File: config.mk
export PLATFORM = asap7
export DESIGN_NAME = alu_share_ctrl
export DESIGN_NICKNAME = d
export VERILOG_FILES = /design/src/rtl/alu_pkg.sv /design/src/rtl/alu_rr_arbiter.sv /design/src/rtl/alu_share_ctrl.sv
export SDC_FILE = /design/constraint.sdc
export NUM_CORES = 1
export LEC_CHECK = 0
export ABC_AREA = 1
export BUFFER_PORTS_ARGS = -buffer_cell BUFx2_ASAP7_75t_R
export CAP_MARGIN = 20
export CORE_MARGIN = 2.5
export CORE_UTILIZATION = 45
export CORNER = TC
export CTS_CLUSTER_DIAMETER = 25
export DETAILED_ROUTE_END_ITERATION = 8
export GPL_ROUTABILITY_DRIVEN = 0
export PLACE_DENSITY = 0.78
export SLEW_MARGIN = 5
export SYNTH_ARGS = -nofsm -noshare
export SYNTH_HDL_FRONTEND = slang
export SYNTH_SLANG_ARGS = --single-unit
File: constraint.sdc
# times in ps, capacitances in fF
create_clock -name clk -period 220 [get_ports clk]
set_input_delay 33 -clock clk [delete_from_list [all_inputs] [get_ports clk]]
set_output_delay 33 -clock clk [all_outputs]
set_load 5 [all_outputs]
File: src/rtl/alu_pkg.sv
// Shared definitions for the ALU sharing controller: ALU opcodes, FSM encoding, width helper.
// Optional build macro ALU_ARB_FIXED_PRIO_EN is consumed by alu_rr_arbiter and alu_share_ctrl.
package alu_pkg;

  localparam logic [2:0] ALU_OP_AND = 3'd0;
  localparam logic [2:0] ALU_OP_OR  = 3'd1;
  localparam logic [2:0] ALU_OP_XOR = 3'd2;
  localparam logic [2:0] ALU_OP_NOR = 3'd3;
  localparam logic [2:0] ALU_OP_ADD = 3'd4;
  localparam logic [2:0] ALU_OP_SUB = 3'd5;
  localparam logic [2:0] ALU_OP_SLT = 3'd6;
  localparam logic [2:0] ALU_OP_SLL = 3'd7;

  typedef enum logic [1:0] {
    ST_IDLE = 2'd0,
    ST_EXEC = 2'd1,
    ST_RESP = 2'd2
  } state_t;

  // Pointer/index width; never below 1 so NREQ=1 still gets a legal vector.
  function automatic int clog2_min1(input int n);
    int r;
    r = 0;
    for (int i = 0; i < 31; i++) begin
      if ((1 << i) < n) r = i + 1;
    end
    return (r < 1) ? 1 : r;
  endfunction

endpackage

File: src/rtl/alu_rr_arbiter.sv
// Round-robin arbiter: request vector plus start pointer -> one-hot grant and winner index.
// With ALU_ARB_FIXED_PRIO_EN defined the pointer is ignored and the lowest index wins.
module alu_rr_arbiter #(
  parameter int NREQ = 2,
  parameter int PW   = 1
) (
  input  logic [NREQ-1:0] req_i,
  input  logic [PW-1:0]   ptr_i,
  output logic [NREQ-1:0] gnt_o,
  output logic [PW-1:0]   idx_o,
  output logic            any_o
);

  int start;

`ifdef ALU_ARB_FIXED_PRIO_EN
  logic unused_ptr;
  assign unused_ptr = ^ptr_i;
  assign start      = 0;
`else
  assign start = int'(ptr_i);
`endif

  always_comb begin
    logic [PW-1:0] j;
    gnt_o = '0;
    idx_o = '0;
    any_o = 1'b0;
    j     = '0;
    // Search wraps from NREQ-1 back to 0; first asserted request wins.
    for (int k = 0; k < NREQ; k++) begin
      j = PW'((start + k) % NREQ);
      if (!any_o && req_i[j]) begin
        any_o    = 1'b1;
        gnt_o[j] = 1'b1;
        idx_o    = j;
      end
    end
  end

endmodule

File: src/rtl/alu_share_ctrl.sv
// Shares one external ALU between NREQ requesters: arbitrate, register operands, return F/ZF/OF.
// Build macro ALU_ARB_FIXED_PRIO_EN selects fixed lowest-index priority instead of round-robin.
module alu_share_ctrl
  import alu_pkg::*;
#(
  parameter int NREQ = 2,
  parameter int W    = 32
) (
  input  logic              clk,
  input  logic              rst,
  input  logic [NREQ-1:0]   req_valid,
  output logic [NREQ-1:0]   req_ready,
  input  logic [NREQ*W-1:0] req_a,
  input  logic [NREQ*W-1:0] req_b,
  input  logic [NREQ*3-1:0] req_op,
  output logic [NREQ-1:0]   rsp_valid,
  input  logic [NREQ-1:0]   rsp_ready,
  output logic [W-1:0]      rsp_f,
  output logic              rsp_zf,
  output logic              rsp_of,
  output logic [W-1:0]      alu_a,
  output logic [W-1:0]      alu_b,
  output logic [2:0]        alu_op,
  input  logic [W-1:0]      alu_f,
  input  logic              alu_zf,
  input  logic              alu_of,
  output logic [1:0]        dbg_state
);

  localparam int PW = clog2_min1(NREQ);

  // Handshakes: a transfer happens on a rising edge where valid and ready are both high;
  // req_ready is only offered in IDLE, rsp_valid only in RESP, so the two never coincide.

  state_t          state_q, state_d;
  logic [PW-1:0]   ptr_q, ptr_d, gnt_q, gnt_d;
  logic [W-1:0]    a_q, a_d, b_q, b_d, f_q, f_d;
  logic [2:0]      op_q, op_d;
  logic            zf_q, zf_d, of_q, of_d;
  logic [NREQ-1:0] arb_gnt;
  logic [PW-1:0]   arb_idx;
  logic            arb_any;

  alu_rr_arbiter #(.NREQ(NREQ), .PW(PW)) u_arb (
    .req_i (req_valid),
    .ptr_i (ptr_q),
    .gnt_o (arb_gnt),
    .idx_o (arb_idx),
    .any_o (arb_any)
  );

  always_ff @(posedge clk) begin
    if (rst) begin
      state_q <= ST_IDLE;
      ptr_q   <= '0;
      gnt_q   <= '0;
      a_q     <= '0;
      b_q     <= '0;
      op_q    <= '0;
      f_q     <= '0;
      zf_q    <= 1'b0;
      of_q    <= 1'b0;
    end else begin
      state_q <= state_d;
      ptr_q   <= ptr_d;
      gnt_q   <= gnt_d;
      a_q     <= a_d;
      b_q     <= b_d;
      op_q    <= op_d;
      f_q     <= f_d;
      zf_q    <= zf_d;
      of_q    <= of_d;
    end
  end

  always_comb begin
    state_d   = state_q;
    ptr_d     = ptr_q;
    gnt_d     = gnt_q;
    a_d       = a_q;
    b_d       = b_q;
    op_d      = op_q;
    f_d       = f_q;
    zf_d      = zf_q;
    of_d      = of_q;
    req_ready = '0;
    rsp_valid = '0;
    case (state_q)
      ST_IDLE: begin
        if (arb_any) begin
          req_ready = arb_gnt;
          gnt_d     = arb_idx;
          a_d       = req_a[int'(arb_idx)*W +: W];
          b_d       = req_b[int'(arb_idx)*W +: W];
          op_d      = req_op[int'(arb_idx)*3 +: 3];
          state_d   = ST_EXEC;
        end
      end
      ST_EXEC: begin
        f_d     = alu_f;
        zf_d    = alu_zf;
        of_d    = alu_of;
        state_d = ST_RESP;
      end
      ST_RESP: begin
        rsp_valid[gnt_q] = 1'b1;
        if (rsp_ready[gnt_q]) begin
          state_d = ST_IDLE;
`ifdef ALU_ARB_FIXED_PRIO_EN
          ptr_d = '0;
`else
          ptr_d = (gnt_q == PW'(NREQ - 1)) ? '0 : gnt_q + PW'(1);
`endif
        end
      end
      default: state_d = ST_IDLE;
    endcase
  end

  assign alu_a     = a_q;
  assign alu_b     = b_q;
  assign alu_op    = op_q;
  assign rsp_f     = f_q;
  assign rsp_zf    = zf_q;
  assign rsp_of    = of_q;
  assign dbg_state = state_q;

endmodule

==> After elaboration in Yosys (flattened, before gate mapping) <==
Index checks and enable logic that the tools add are counted.
{ "totals": {"reg_bits": 105, "elab_cells": 60, "inputBits": 174, "out_inout_bits": 107} }
{ "op_classes": {"n_reduce_logical": 9, "n_lt_le_gt_ge": 6, "n_shift": 3, "n_mux": 25, "eq_ne": 4, "n_bitwise": 1, "multipliers": 1, "n_addsub": 2} }
{ "ops": {"columns": ["cell", "count"], "rows": [
  ["$shiftx 64x7->32", 2],
  ["$mux 1", 14],
  ["$mux 2", 7],
  ["$lt 1x2->1 const B", 3],
  ["$pmux 2 s3", 1],
  ["$reduce_and 2->1", 3],
  ["$shiftx 6x4->3", 1],
  ["$logic_and 1x1->1", 4],
  ["$ne 2x2->1 const B", 2],
  ["$demux 1 s1", 3],
  ["$ge 1x1->1 const B", 3],
  ["$mul 1x2->3 const B", 1],
  ["$add 1x1->1 const B", 2],
  ["$eq 2x1->1 const B", 1],
  ["$eq 2x2->1 const B", 1],
  ["$logic_not 2->1", 1],
  ["$or 2x2->2", 1],
  ["$logic_not 1->1", 1]
]} }

==> Depth between registers and ports, before layout <==
Gate-level depths: netlist (run 1).
{ "logic_depth": {"depth_word": 9, "depth_mapped": 7, "depth_no_buf": 5} }

==> Cells and area by module <==
From an unflattened synthesis (run 1), not the netlist that was laid out.
{ "hier_totals": {"cells_unflattened": 692, "hier_area_um2": 81.706} }
{ "by_module_without_submodules": {"columns": ["mod", "instances", "area_each_um2", "cells_per_inst", "seq_area_each_um2"], "rows": [
  ["alu_share_ctrl", 1, 81.152, 685, 30.618],
  ["alu_rr_arbiter", 1, 0.554, 7, 0.000]
]} }

==> Worst setup path before layout (run 1) <==
No wires, ideal clock.
{ "synth_timing": {"path_kind": "register to output", "from": "register ptr_q", "to": "output req_ready[1]", "required_ps": 187.0, "t_arrival_ps": 210.9, "path_slack_ps": -23.9, "stages_incl_launch_ff": 6, "cell_sequence": "DFFHQNx1 -> AND2x2 -> BUFx3 -> BUFx3 -> OR3x1 -> INVx1"} }
{ "synth_between": {"elab_chain_cells": 9} }
{ "synth_rtl": {"columns": ["item", "line", "rtl"], "rows": [
  ["start, declared", "alu_share_ctrl.sv:36", "logic [PW-1:0] ptr_q, ptr_d, gnt_q, gnt_d;"],
  ["start signal, assigned", "alu_share_ctrl.sv:65", "ptr_q <= ptr_d;"],
  ["$add 1x1->1, or another cell as far along", "alu_rr_arbiter.sv:32", "j = PW'((start + k) % NREQ);"],
  ["$lt 1x2->1 (implied by the code), or another cell as far along", "alu_rr_arbiter.sv:35", "gnt_o[j] = 1'b1;"],
  ["$logic_and 1x1->1 (implied by the code) / $mux 1 (equally long branches)", "alu_rr_arbiter.sv:35", null],
  ["$mux 1 (implied by the code) / $demux 1 s1 (equally long branches)", "alu_rr_arbiter.sv:35", null],
  ["$demux 1 s1 / $mux 2 (equally long branches)", "alu_rr_arbiter.sv:35, alu_rr_arbiter.sv:33", null],
  ["$or 2x2->2 (no source line)", null, null],
  ["$mux 2", "alu_rr_arbiter.sv:33", "if (!any_o && req_i[j]) begin"],
  ["$mux 2 *", "alu_share_ctrl.sv:90", "if (arb_any) begin"],
  ["$mux 2 *", "alu_share_ctrl.sv:88", "case (state_q)"],
  ["end, declared", "alu_share_ctrl.sv:12", "output logic [NREQ-1:0] req_ready,"]
]} }
Mark *: on every way between the ends. The rest lies on a longest branch, timed or not. The select of a mux whose other input is x is not followed.

==> Worst setup path after layout (run 1) <==
{ "layout_timing": {"from": "register state_q[1], in the netlist dbg_state[1]", "to": "output req_ready[0]"} }
{ "layout_between": {"elab_chain_cells": 2} }
{ "layout_rtl": {"columns": ["item", "line", "rtl"], "rows": [
  ["start, declared", "alu_share_ctrl.sv:35", "state_t state_q, state_d;"],
  ["start signal, assigned", "alu_share_ctrl.sv:64", "state_q <= state_d;"],
  ["$logic_not 2->1", "alu_share_ctrl.sv:88", null],
  ["$mux 2", "alu_share_ctrl.sv:88", null]
]} }
No other way between the ends.

==> results of run 1 <==
==> through the flow <==
stage,TNS [ps],utilization
6_report,-1744,0.7766
3_5_place_dp,-3.072,0.5884
5_1_grt,-2563,0.7766
4_1_cts,-763.3,0.7126
2_1_floorplan,-77.30,-
3_3_place_gp,0,0.5884
==> state kept, by name, summed over array words and instances, names as in the netlist <==
name / count
gnt_q: 1
rsp_of: 1
ptr_q: 1
alu_a: 32
rsp_zf: 1
alu_b: 32
rsp_f: 32
dbg_state: 2
alu_op: 3
==> what timing repair did <==
action | CTS | global route
setup buffers | 16 | 32
hold buffers | 231 | 33
cloned | 7 | 9
resized for setup | 49 | 123
hold endpoints to repair | 102 | 33
pin swaps | 6 | 19
endpoints found under the setup margin | 26 | 109
==> placed cells by master, fill, tap and decap left out <==
cell type       n
INVx6           1
CKINVDCx8       1
OR3x1           1
AO21x1          2
BUFx2         536
BUFx3          39
NAND2x2        70
BUFx12f        19
OA211x2         1
BUFx6f         28
NOR3x2          1
AO21x2          1
INVx1         171
NOR2x1        100
CKINVDCx5p33    2
INVx2           2
AND2x4          1
AOI21x1         5
INVx5           1
NOR2x2          2
NAND2x1        71
BUFx4f          4
INVx3           2
OR2x2           1
AOI211x1       33
BUFx10          3
BUFx4           9
INVx4           2
OAI21x1       135
OA21x2          1
DFFHQNx1      105
AND3x1          1
==> report_power, final <==
part           internal, mW  total (mW)  switching, mW
Clock                 0.113       0.336          0.223
Sequential            0.650       0.676         0.0263
Combinational         0.331       0.764          0.433
==> kinds of logic after synthesis <==
group	Yosys count	share of synthesized area
AOI/OAI and AO/OA	178	0.2594
and+or+nand+nor	247	0.2518
DFF	105	0.3516
buffers and inverters	222	0.1371
==> worst min-delay path by stage <==
stage | cells past startpoint | slack (ps) | to | from
after floorplan | 2 | 41 | alu_a[0] | req_a[32]
after detailed placement | 1 | 58 | rsp_f[13] | rsp_f[13]
after CTS | 5 | -4 | alu_b[3] | req_b[3]
final | 5 | 2 | alu_a[10] | req_a[10]
after global routing | 4 | -0.4 | alu_a[13] | req_a[45]
after global placement | 1 | 58 | rsp_f[13] | rsp_f[13]
==> critical path, delay by kind of cell (launching register included) <==
family                 cells  cell delay (ps)
flip-flops                 1               65
buffers and inverters      3               49
AO/OA/AOI/OAI              1               36
AND/OR/NAND/NOR            1               21
==> metal layers <==
metal	global-route usage	wire, um
M5	0.05960	284
M2	0.1836	1027
M7	0	0
M4	0.05333	431
M6	0	0
M3	0.1907	1560
==> cell type report <==
type	count	area share
clock buffers	10	0.007746
clock inverters	6	0.008651
inverters	176	0.05412
multi-input cells	426	0.3364
flip-flops and latches	105	0.2112
well taps	100	0.02012
repair buffers	628	0.3617
==> results.yml, run 1 <==
status:
  status: "complete, but fails checks"
  violations: "setup timing"
floorplanning:
  rows: 50
  die_y_um: 18.91
  ios: 281
  core_area_um2: 186.6
  die_area_um2: 357.6
  start_util: 0.4666
  die_w_um: 18.91
synth:
  synth_most_common_cell: "INVx1"
  syn_inst: 752
  synth_top_area_share: 0.3516
  ys_ff_latch: 105
  synth_ff_type: "DFFHQNx1"
  synth_nets: 926
  syn-mean-instance-area_um2: 0.1158
  yosys.area.top_type: "DFFHQNx1"
  ys_seq_area_frac: 0.3516
  syn_area_um2: 87.07
  yosys-top-cells-count: "INVx1 (174), NAND2x1 (138), OAI21x1 (135), DFFHQNx1 (105), NOR2x1 (102)"
  synth.distinct_cells: 22
  synth_warnings: 1
  async_flop_share: 0
  synth.top_cells.by_area: "DFFHQNx1 (35%), OAI21x1 (18%), NAND2x1 (14%), NOR2x1 (10%), INVx1 (8.7%)"
layout:
  multiInputGateArea_um2: 48.76
  antennaDiodeCount: 0
  final_area_um2: 144.9
  fin_nets: 1520
  layout-drive-gt1-share: 0.5381
  instances_no_fill: 1451
  syn2layout_area_growth_pct: 66.46
  fillers: 713
  seqCellArea_um2: 30.62
worst_setup_path:
  endpoint: "req_ready[0]"
  rr_worst_depth: 8
  critPathMaxFanout: 2
  required_ps: 187
  cp_slowest_cell: "DFFHQNx1"
  cp.arrival_ps: 241
  worstSetupPathType: "reg2out"
  path_cells: "NAND2x2 -> INVx2 -> BUFx3 -> OA211x2 -> BUFx6f"
  worst_path_largest_cell_delay_ps: 65
  cp-end-kind: "primary output"
  r2r-start: "dbg_state[0]"
  worstSetupStartpoint: "dbg_state[1]"
  setup.worst_path.start_class: "flop"
  r2r-end: "alu_op[1]"
  reg2reg_slack_ps: -28
clocking:
  cts_buffers: 9
  clock_latency_ps: 68
  cts_tree: "done"
  cts_root_buffer: "BUFx4"
  path_clk_slew_ps: 33
  h-tree-depth: 3
  cts_buffer_depth: 2
  clkSinkCount: 105
global_route:
  overflow: 0
  track_usage: 0.09899
  grt_pass1_wl_mm: 4.499
  first_global_vias: 8263
  grt_max_degree: 38
route:
  totalWireLength_mm: 3.303
  detail_route.wl_per_cell_um: 2.276
  viasPerCell: 6.119
  vias: 8879
  drc: 0
  first_pass_iters: 4
  antenna_left: 0
  drt_iter0_markers: 121
place:
  pre_cts_ws_ps: -1.104
  postPlaceCellArea_um2: 109.8
  dp_cells: 1114
  dp_hpwl_mm: 2.019
  numPortBuffers: 280
pwr:
  vdd_drop_max_mv: 4.101
  pwr_density_cell_nw_per_um2: 12260
  leakagePower_nw: 132.4
  total_power_mw: 1.777
sta:
  tightest_slew_ps: 107.5
  grt_setup_unrepaired: "yes"
  skew_ps: 4.760
  min_period_over_period: 1.247
  fmax_ghz: 3.646
  finalHoldViolCount: 0
  period_needed_ps: 274.3
  max_slew_margin: 0.6641
  setup_viol: 103
  fin_ws_ps: -54.25
  slew_viol_final: 0
  hold_ws_ps: 2.218
flow_run:
  drv_cap: 0
worst_hold_path:
  min_path_type: "in2reg"
Note: power is estimated with default switching activity, not from simulation.
==> run 2, diff against run 1 <==
- CORE_UTILIZATION: 45 -> 50
- PLACE_DENSITY: 0.78 -> 0.82
- clock period: 220 -> 309 ps (I/O delays scaled with it)
==> results.yml, run 2 (synthesis gave the netlist of run 1 again) <==
pwr:
  pwr_density_cell_nw_per_um2: 10170
  vdd_drop_max_mv: 4.168
  leakagePower_nw: 98.65
route:
  vias: 7164
  viasPerCell: 5.872
  detail_route.wl_per_cell_um: 2.066
  drc: 0
  drt_iter0_markers: 100
  totalWireLength_mm: 2.520
  first_pass_iters: 4
  antenna_left: 0
clocking:
  h-tree-depth: 3
  clock_latency_ps: 67
  path_clk_slew_ps: 34
  cts_buffers: 9
  cts_tree: "done"
  cts_root_buffer: "BUFx4"
  clkSinkCount: 105
  cts_buffer_depth: 2
worst_setup_path:
  path_cells: "NAND2x2 -> INVx1 -> OA211x2 -> BUFx2"
  worstSetupPathType: "reg2out"
  path_buf_inv: 2
  setup.worst_path.start_class: "flop"
  cp.arrival_ps: 255
  crit_family: "flip-flops"
  cp-end-kind: "primary output"
  cp_slowest_cell: "DFFHQNx1"
  required_ps: 263
  critPathMaxFanout: 3
  worst_path_largest_cell_delay_ps: 71
layout:
  final_area_um2: 118.6
  antennaDiodeCount: 0
  fin_nets: 1293
  layout-drive-gt1-share: 0.3808
  fillers: 837
  utilization: 0.6974
  syn2layout_area_growth_pct: 36.20
  final_common_cell: "BUFx2"
  final_cell_mix: "BUFx2 (384), INVx1 (174), NAND2x1 (138)"
floorplanning:
  rows: 48
  die_y_um: 18.20
  die_area_um2: 331.1
  ios: 281
  core_area_um2: 170.1
  start_util: 0.5120
  die_w_um: 18.20
global_route:
  first_global_vias: 7032
  track_usage: 0.09097
  overflow: 0
  grt_max_degree: 47
  grt_pass1_wl_mm: 3.747
sta:
  slew_viol_final: 0
  fin_ws_ps: 8.031
  hold_ws_ps: 10.02
  max_slew_margin: 0.3774
  setup_viol: 0
  finalHoldViolCount: 0
  tightest_slew_ps: 199.2
  skew_ps: 4.567
  min_period_over_period: 0.9740
  period_needed_ps: 301.0
  fmax_ghz: 3.323
place:
  numPortBuffers: 280
  pre_cts_ws_ps: 67.40
  postPlaceCellArea_um2: 107.9
  dp_hpwl_mm: 1.950
flow_run:
  drv_cap: 0
status:
  status: "completed"
worst_hold_path:
  min_path_type: "in2reg"
-- run 2: cell types whose count changed in the layout (fill, tap and decap cells not counted), sizes merged --
cell / delta
BUF: -222
NAND2: -1
CKINVDC: -3
INV: -1
-- run 2: final cells by class --
cell class                 instances  area (um2)  share of cell area
timing repair buffer             402       29.99              0.2529
inverter                         176       7.742             0.06528
sequential                       105       30.62              0.2582
multi-input combinational        425       44.53              0.3755
clock inverter                     2      0.1750            0.001475
tap                               96       2.799             0.02360
clock buffer                      14       2.741             0.02311
-- run 2: worst reg2reg max path, stage delays in order, from the launching register on --
cell,delay [ps]
DFFHQNx1,71
NAND2x2,27
NOR3x2,20
BUFx6f,29
NAND2x1,92
OAI21x1,14
-- run 2: report_power, final --
| part | switching (mW) | internal [mW] | leakage (nW) |
|---|---|---|---|
| Sequential | 0.0178 | 0.463 | 23.7 |
| Combinational | 0.253 | 0.144 | 70.8 |
| Clock | 0.140 | 0.188 | 4.21 |
-- run 2: per-stage QoR --
| stage | TNS [ps] | std cells | power, mW |
|---|---|---|---|
| floorplan | 0 | 752 | 0.7660 |
| CTS | 0 | 1219 | 1.213 |
| global route | -3.500 | 1220 | 1.243 |
| detailed placement | 0 | 1098 | 0.8729 |
| finish | 0 | 1220 | 1.206 |
| global placement | 0 | 1098 | 0.8707 |
-- run 2: repair_timing --
action,4_1_cts,5_1_grt
setup endpoints to repair,1,1
hold endpoints to repair,102,0
hold buffers,103,0
resized for setup,0,0
pin swaps,0,1
setup buffers,2,1
-- run 2: layer usage --
metal,track usage,vias up,wire length (um)
M2,0.1634,3487,769
M7,0,-,0
M6,0,0,0
M4,0.05916,194,385
M1,-,2985,-
M3,0.1660,498,1057
M5,0.06290,0,307
-- run 2: worst paths after layout --
kind / to / slack (ps) / startpoint / cells after the start
worst max-delay path: req_ready[0] / 8 / dbg_state[1] / 4
worst min-delay path: alu_a[26] / 10 / req_a[58] / 4
worst max register to register: alu_a[24] / 54 / dbg_state[1] / 5
worst min register to register: rsp_f[25] / 57 / rsp_f[25] / 1
==> run 3, diff against run 2 <==
- CORE_UTILIZATION: 50 -> 54
- PLACE_DENSITY: 0.82 -> 0.88
- clock period: 309 -> 390 ps (I/O delays scaled with it)
==> results.yml, run 3 (synthesis gave the netlist of run 1 again) <==
sta:
  tightest_slew_ps: 240.0
  period_needed_ps: 345.1
  min_period_over_period: 0.8848
  grt_setup_unrepaired: "no"
  setup_viol: 0
  skew_ps: 4.373
  fin_ws_ps: 44.95
  slew_viol_final: 0
  fmax_ghz: 2.898
  finalHoldViolCount: 0
  setup_tns_ps: 0
  hold_ws_ps: 7.356
  max_slew_margin: 0.2500
place:
  dp_cells: 1090
  dp_hpwl_mm: 1.923
  pre_cts_ws_ps: 106.2
  postPlaceCellArea_um2: 107.4
  numPortBuffers: 280
layout:
  fin_nets: 1183
  antennaDiodeCount: 0
  utilization: 0.6961
  layout-drive-gt1-share: 0.3136
  instances_no_fill: 1106
  final_common_cell: "BUFx2"
  syn2layout_area_growth_pct: 25.47
  final_area_um2: 109.2
  final_cell_mix: "BUFx2 (282), INVx1 (174), NAND2x1 (138)"
status:
  status: "completed"
floorplanning:
  die_w_um: 17.70
  rows: 46
  core_area_um2: 156.9
  die_y_um: 17.70
  die_area_um2: 313.2
  ios: 281
  start_util: 0.5548
clocking:
  cts_root_buffer: "BUFx4"
  cts_buffers: 9
  cts_tree: "done"
  clock_latency_ps: 67
  postCtsHoldBufs: 0
  clkSinkCount: 105
  postCtsSetupBuffers: 0
  path_clk_slew_ps: 32
  cts_resized: 0
  h-tree-depth: 3
  cts_buffer_depth: 2
worst_setup_path:
  worstSetupStartpoint: "ptr_q"
  worst_path_largest_cell_delay_ps: 66
  cp-end-kind: "primary output"
  cp_slowest_cell: "DFFHQNx1"
  path_cells: "AND2x2 -> OR3x1 -> INVx1 -> BUFx2"
  endpoint: "req_ready[1]"
  r2r-start: "dbg_state[0]"
  path_depth: 4
  path_buf_inv: 2
  crit_family: "simple AND/OR/NAND/NOR gates"
  setup.worst_path.start_class: "flop"
  r2r-end: "alu_b[8]"
  worstSetupPathType: "reg2out"
  required_ps: 332
  critPathMaxFanout: 19
  cp.arrival_ps: 287
  reg2reg_slack_ps: 77
  rr_worst_depth: 6
pwr:
  leakagePower_nw: 88.59
  p_seq_frac: 0.443
  pwr_density_cell_nw_per_um2: 7889
  combPwrFrac: 0.339
  swShare: 0.3656
  p_switching_uw: 315.1
  total_power_uw: 861.9
  pwr-share-clk: 0.219
  vdd_drop_max_mv: 2.249
  p_int_uw: 546.7
route:
  first_pass_iters: 3
  drc: 0
  vias: 6677
  detail_route.wl_per_cell_um: 2.120
  antenna_left: 0
  drt_iter0_markers: 113
  totalWireLength_mm: 2.345
  viasPerCell: 6.037
global_route:
  track_usage: 0.09009
  first_global_vias: 6467
  grt_pass1_wl_mm: 3.541
  grt_max_degree: 68
  overflow: 0
worst_hold_path:
  min_path_type: "in2reg"
flow_run:
  drv_cap: 0
-- run 3: cell count changes in the layout (fill, tap and decap cells not counted) --
cell and change:
BUFx10 +1, BUFx24 -3, BUFx2 -102, BUFx3 -5
BUFx6f -3, INVx3 +1, BUFx4f +1
-- run 3: layout make-up --
type / count / area [um2]
Clock buffer: 13 / 1.618
Clock inverter: 3 / 0.2479
Fill cell: 860 / 47.69
Inverter: 176 / 7.742
Multi-Input combinational cell: 425 / 44.53
Sequential cell: 105 / 30.62
Tap cell: 92 / 2.683
Timing Repair Buffer: 292 / 21.81
-- run 3: routing by layer --
layer	wire, um	GRT usage	vias to the layer above
M1	-	-	2766
M6	0	0	2
M5	387	0.09166	4
M7	1	0	-
M4	393	0.06726	209
M2	707	0.1602	3231
M3	856	0.1374	465
-- run 3: worst min-delay path by stage --
stage / from / to / slack, ps / cells after the start
finish: req_a[41] / alu_a[9] / 7 / 3
global route: req_a[35] / alu_a[3] / 2 / 3
CTS: req_a[54] / alu_a[22] / 5 / 3
detailed placement: rsp_f[1] / rsp_f[1] / 58 / 1
global placement: rsp_f[24] / rsp_f[24] / 58 / 1
floorplan: rsp_f[10] / rsp_f[10] / 56 / 1
-- run 3: power by group through the flow --
stage / Sequential, mW / Combinational, mW / Clock (mW)
6_report: 0.382 / 0.292 / 0.188
5_1_grt: 0.383 / 0.307 / 0.200
4_1_cts: 0.382 / 0.295 / 0.190
3_5_place_dp: 0.395 / 0.294 / 0
3_3_place_gp: 0.395 / 0.293 / 0
2_1_floorplan: 0.394 / 0.213 / 0
-- run 3: worst reg2reg max path, delay by kind of cell (launching register included) --
kind	cells	stage delay [ps]
buf+inv	2	59
compound gates	2	34
simple gates	2	138
flops	1	77
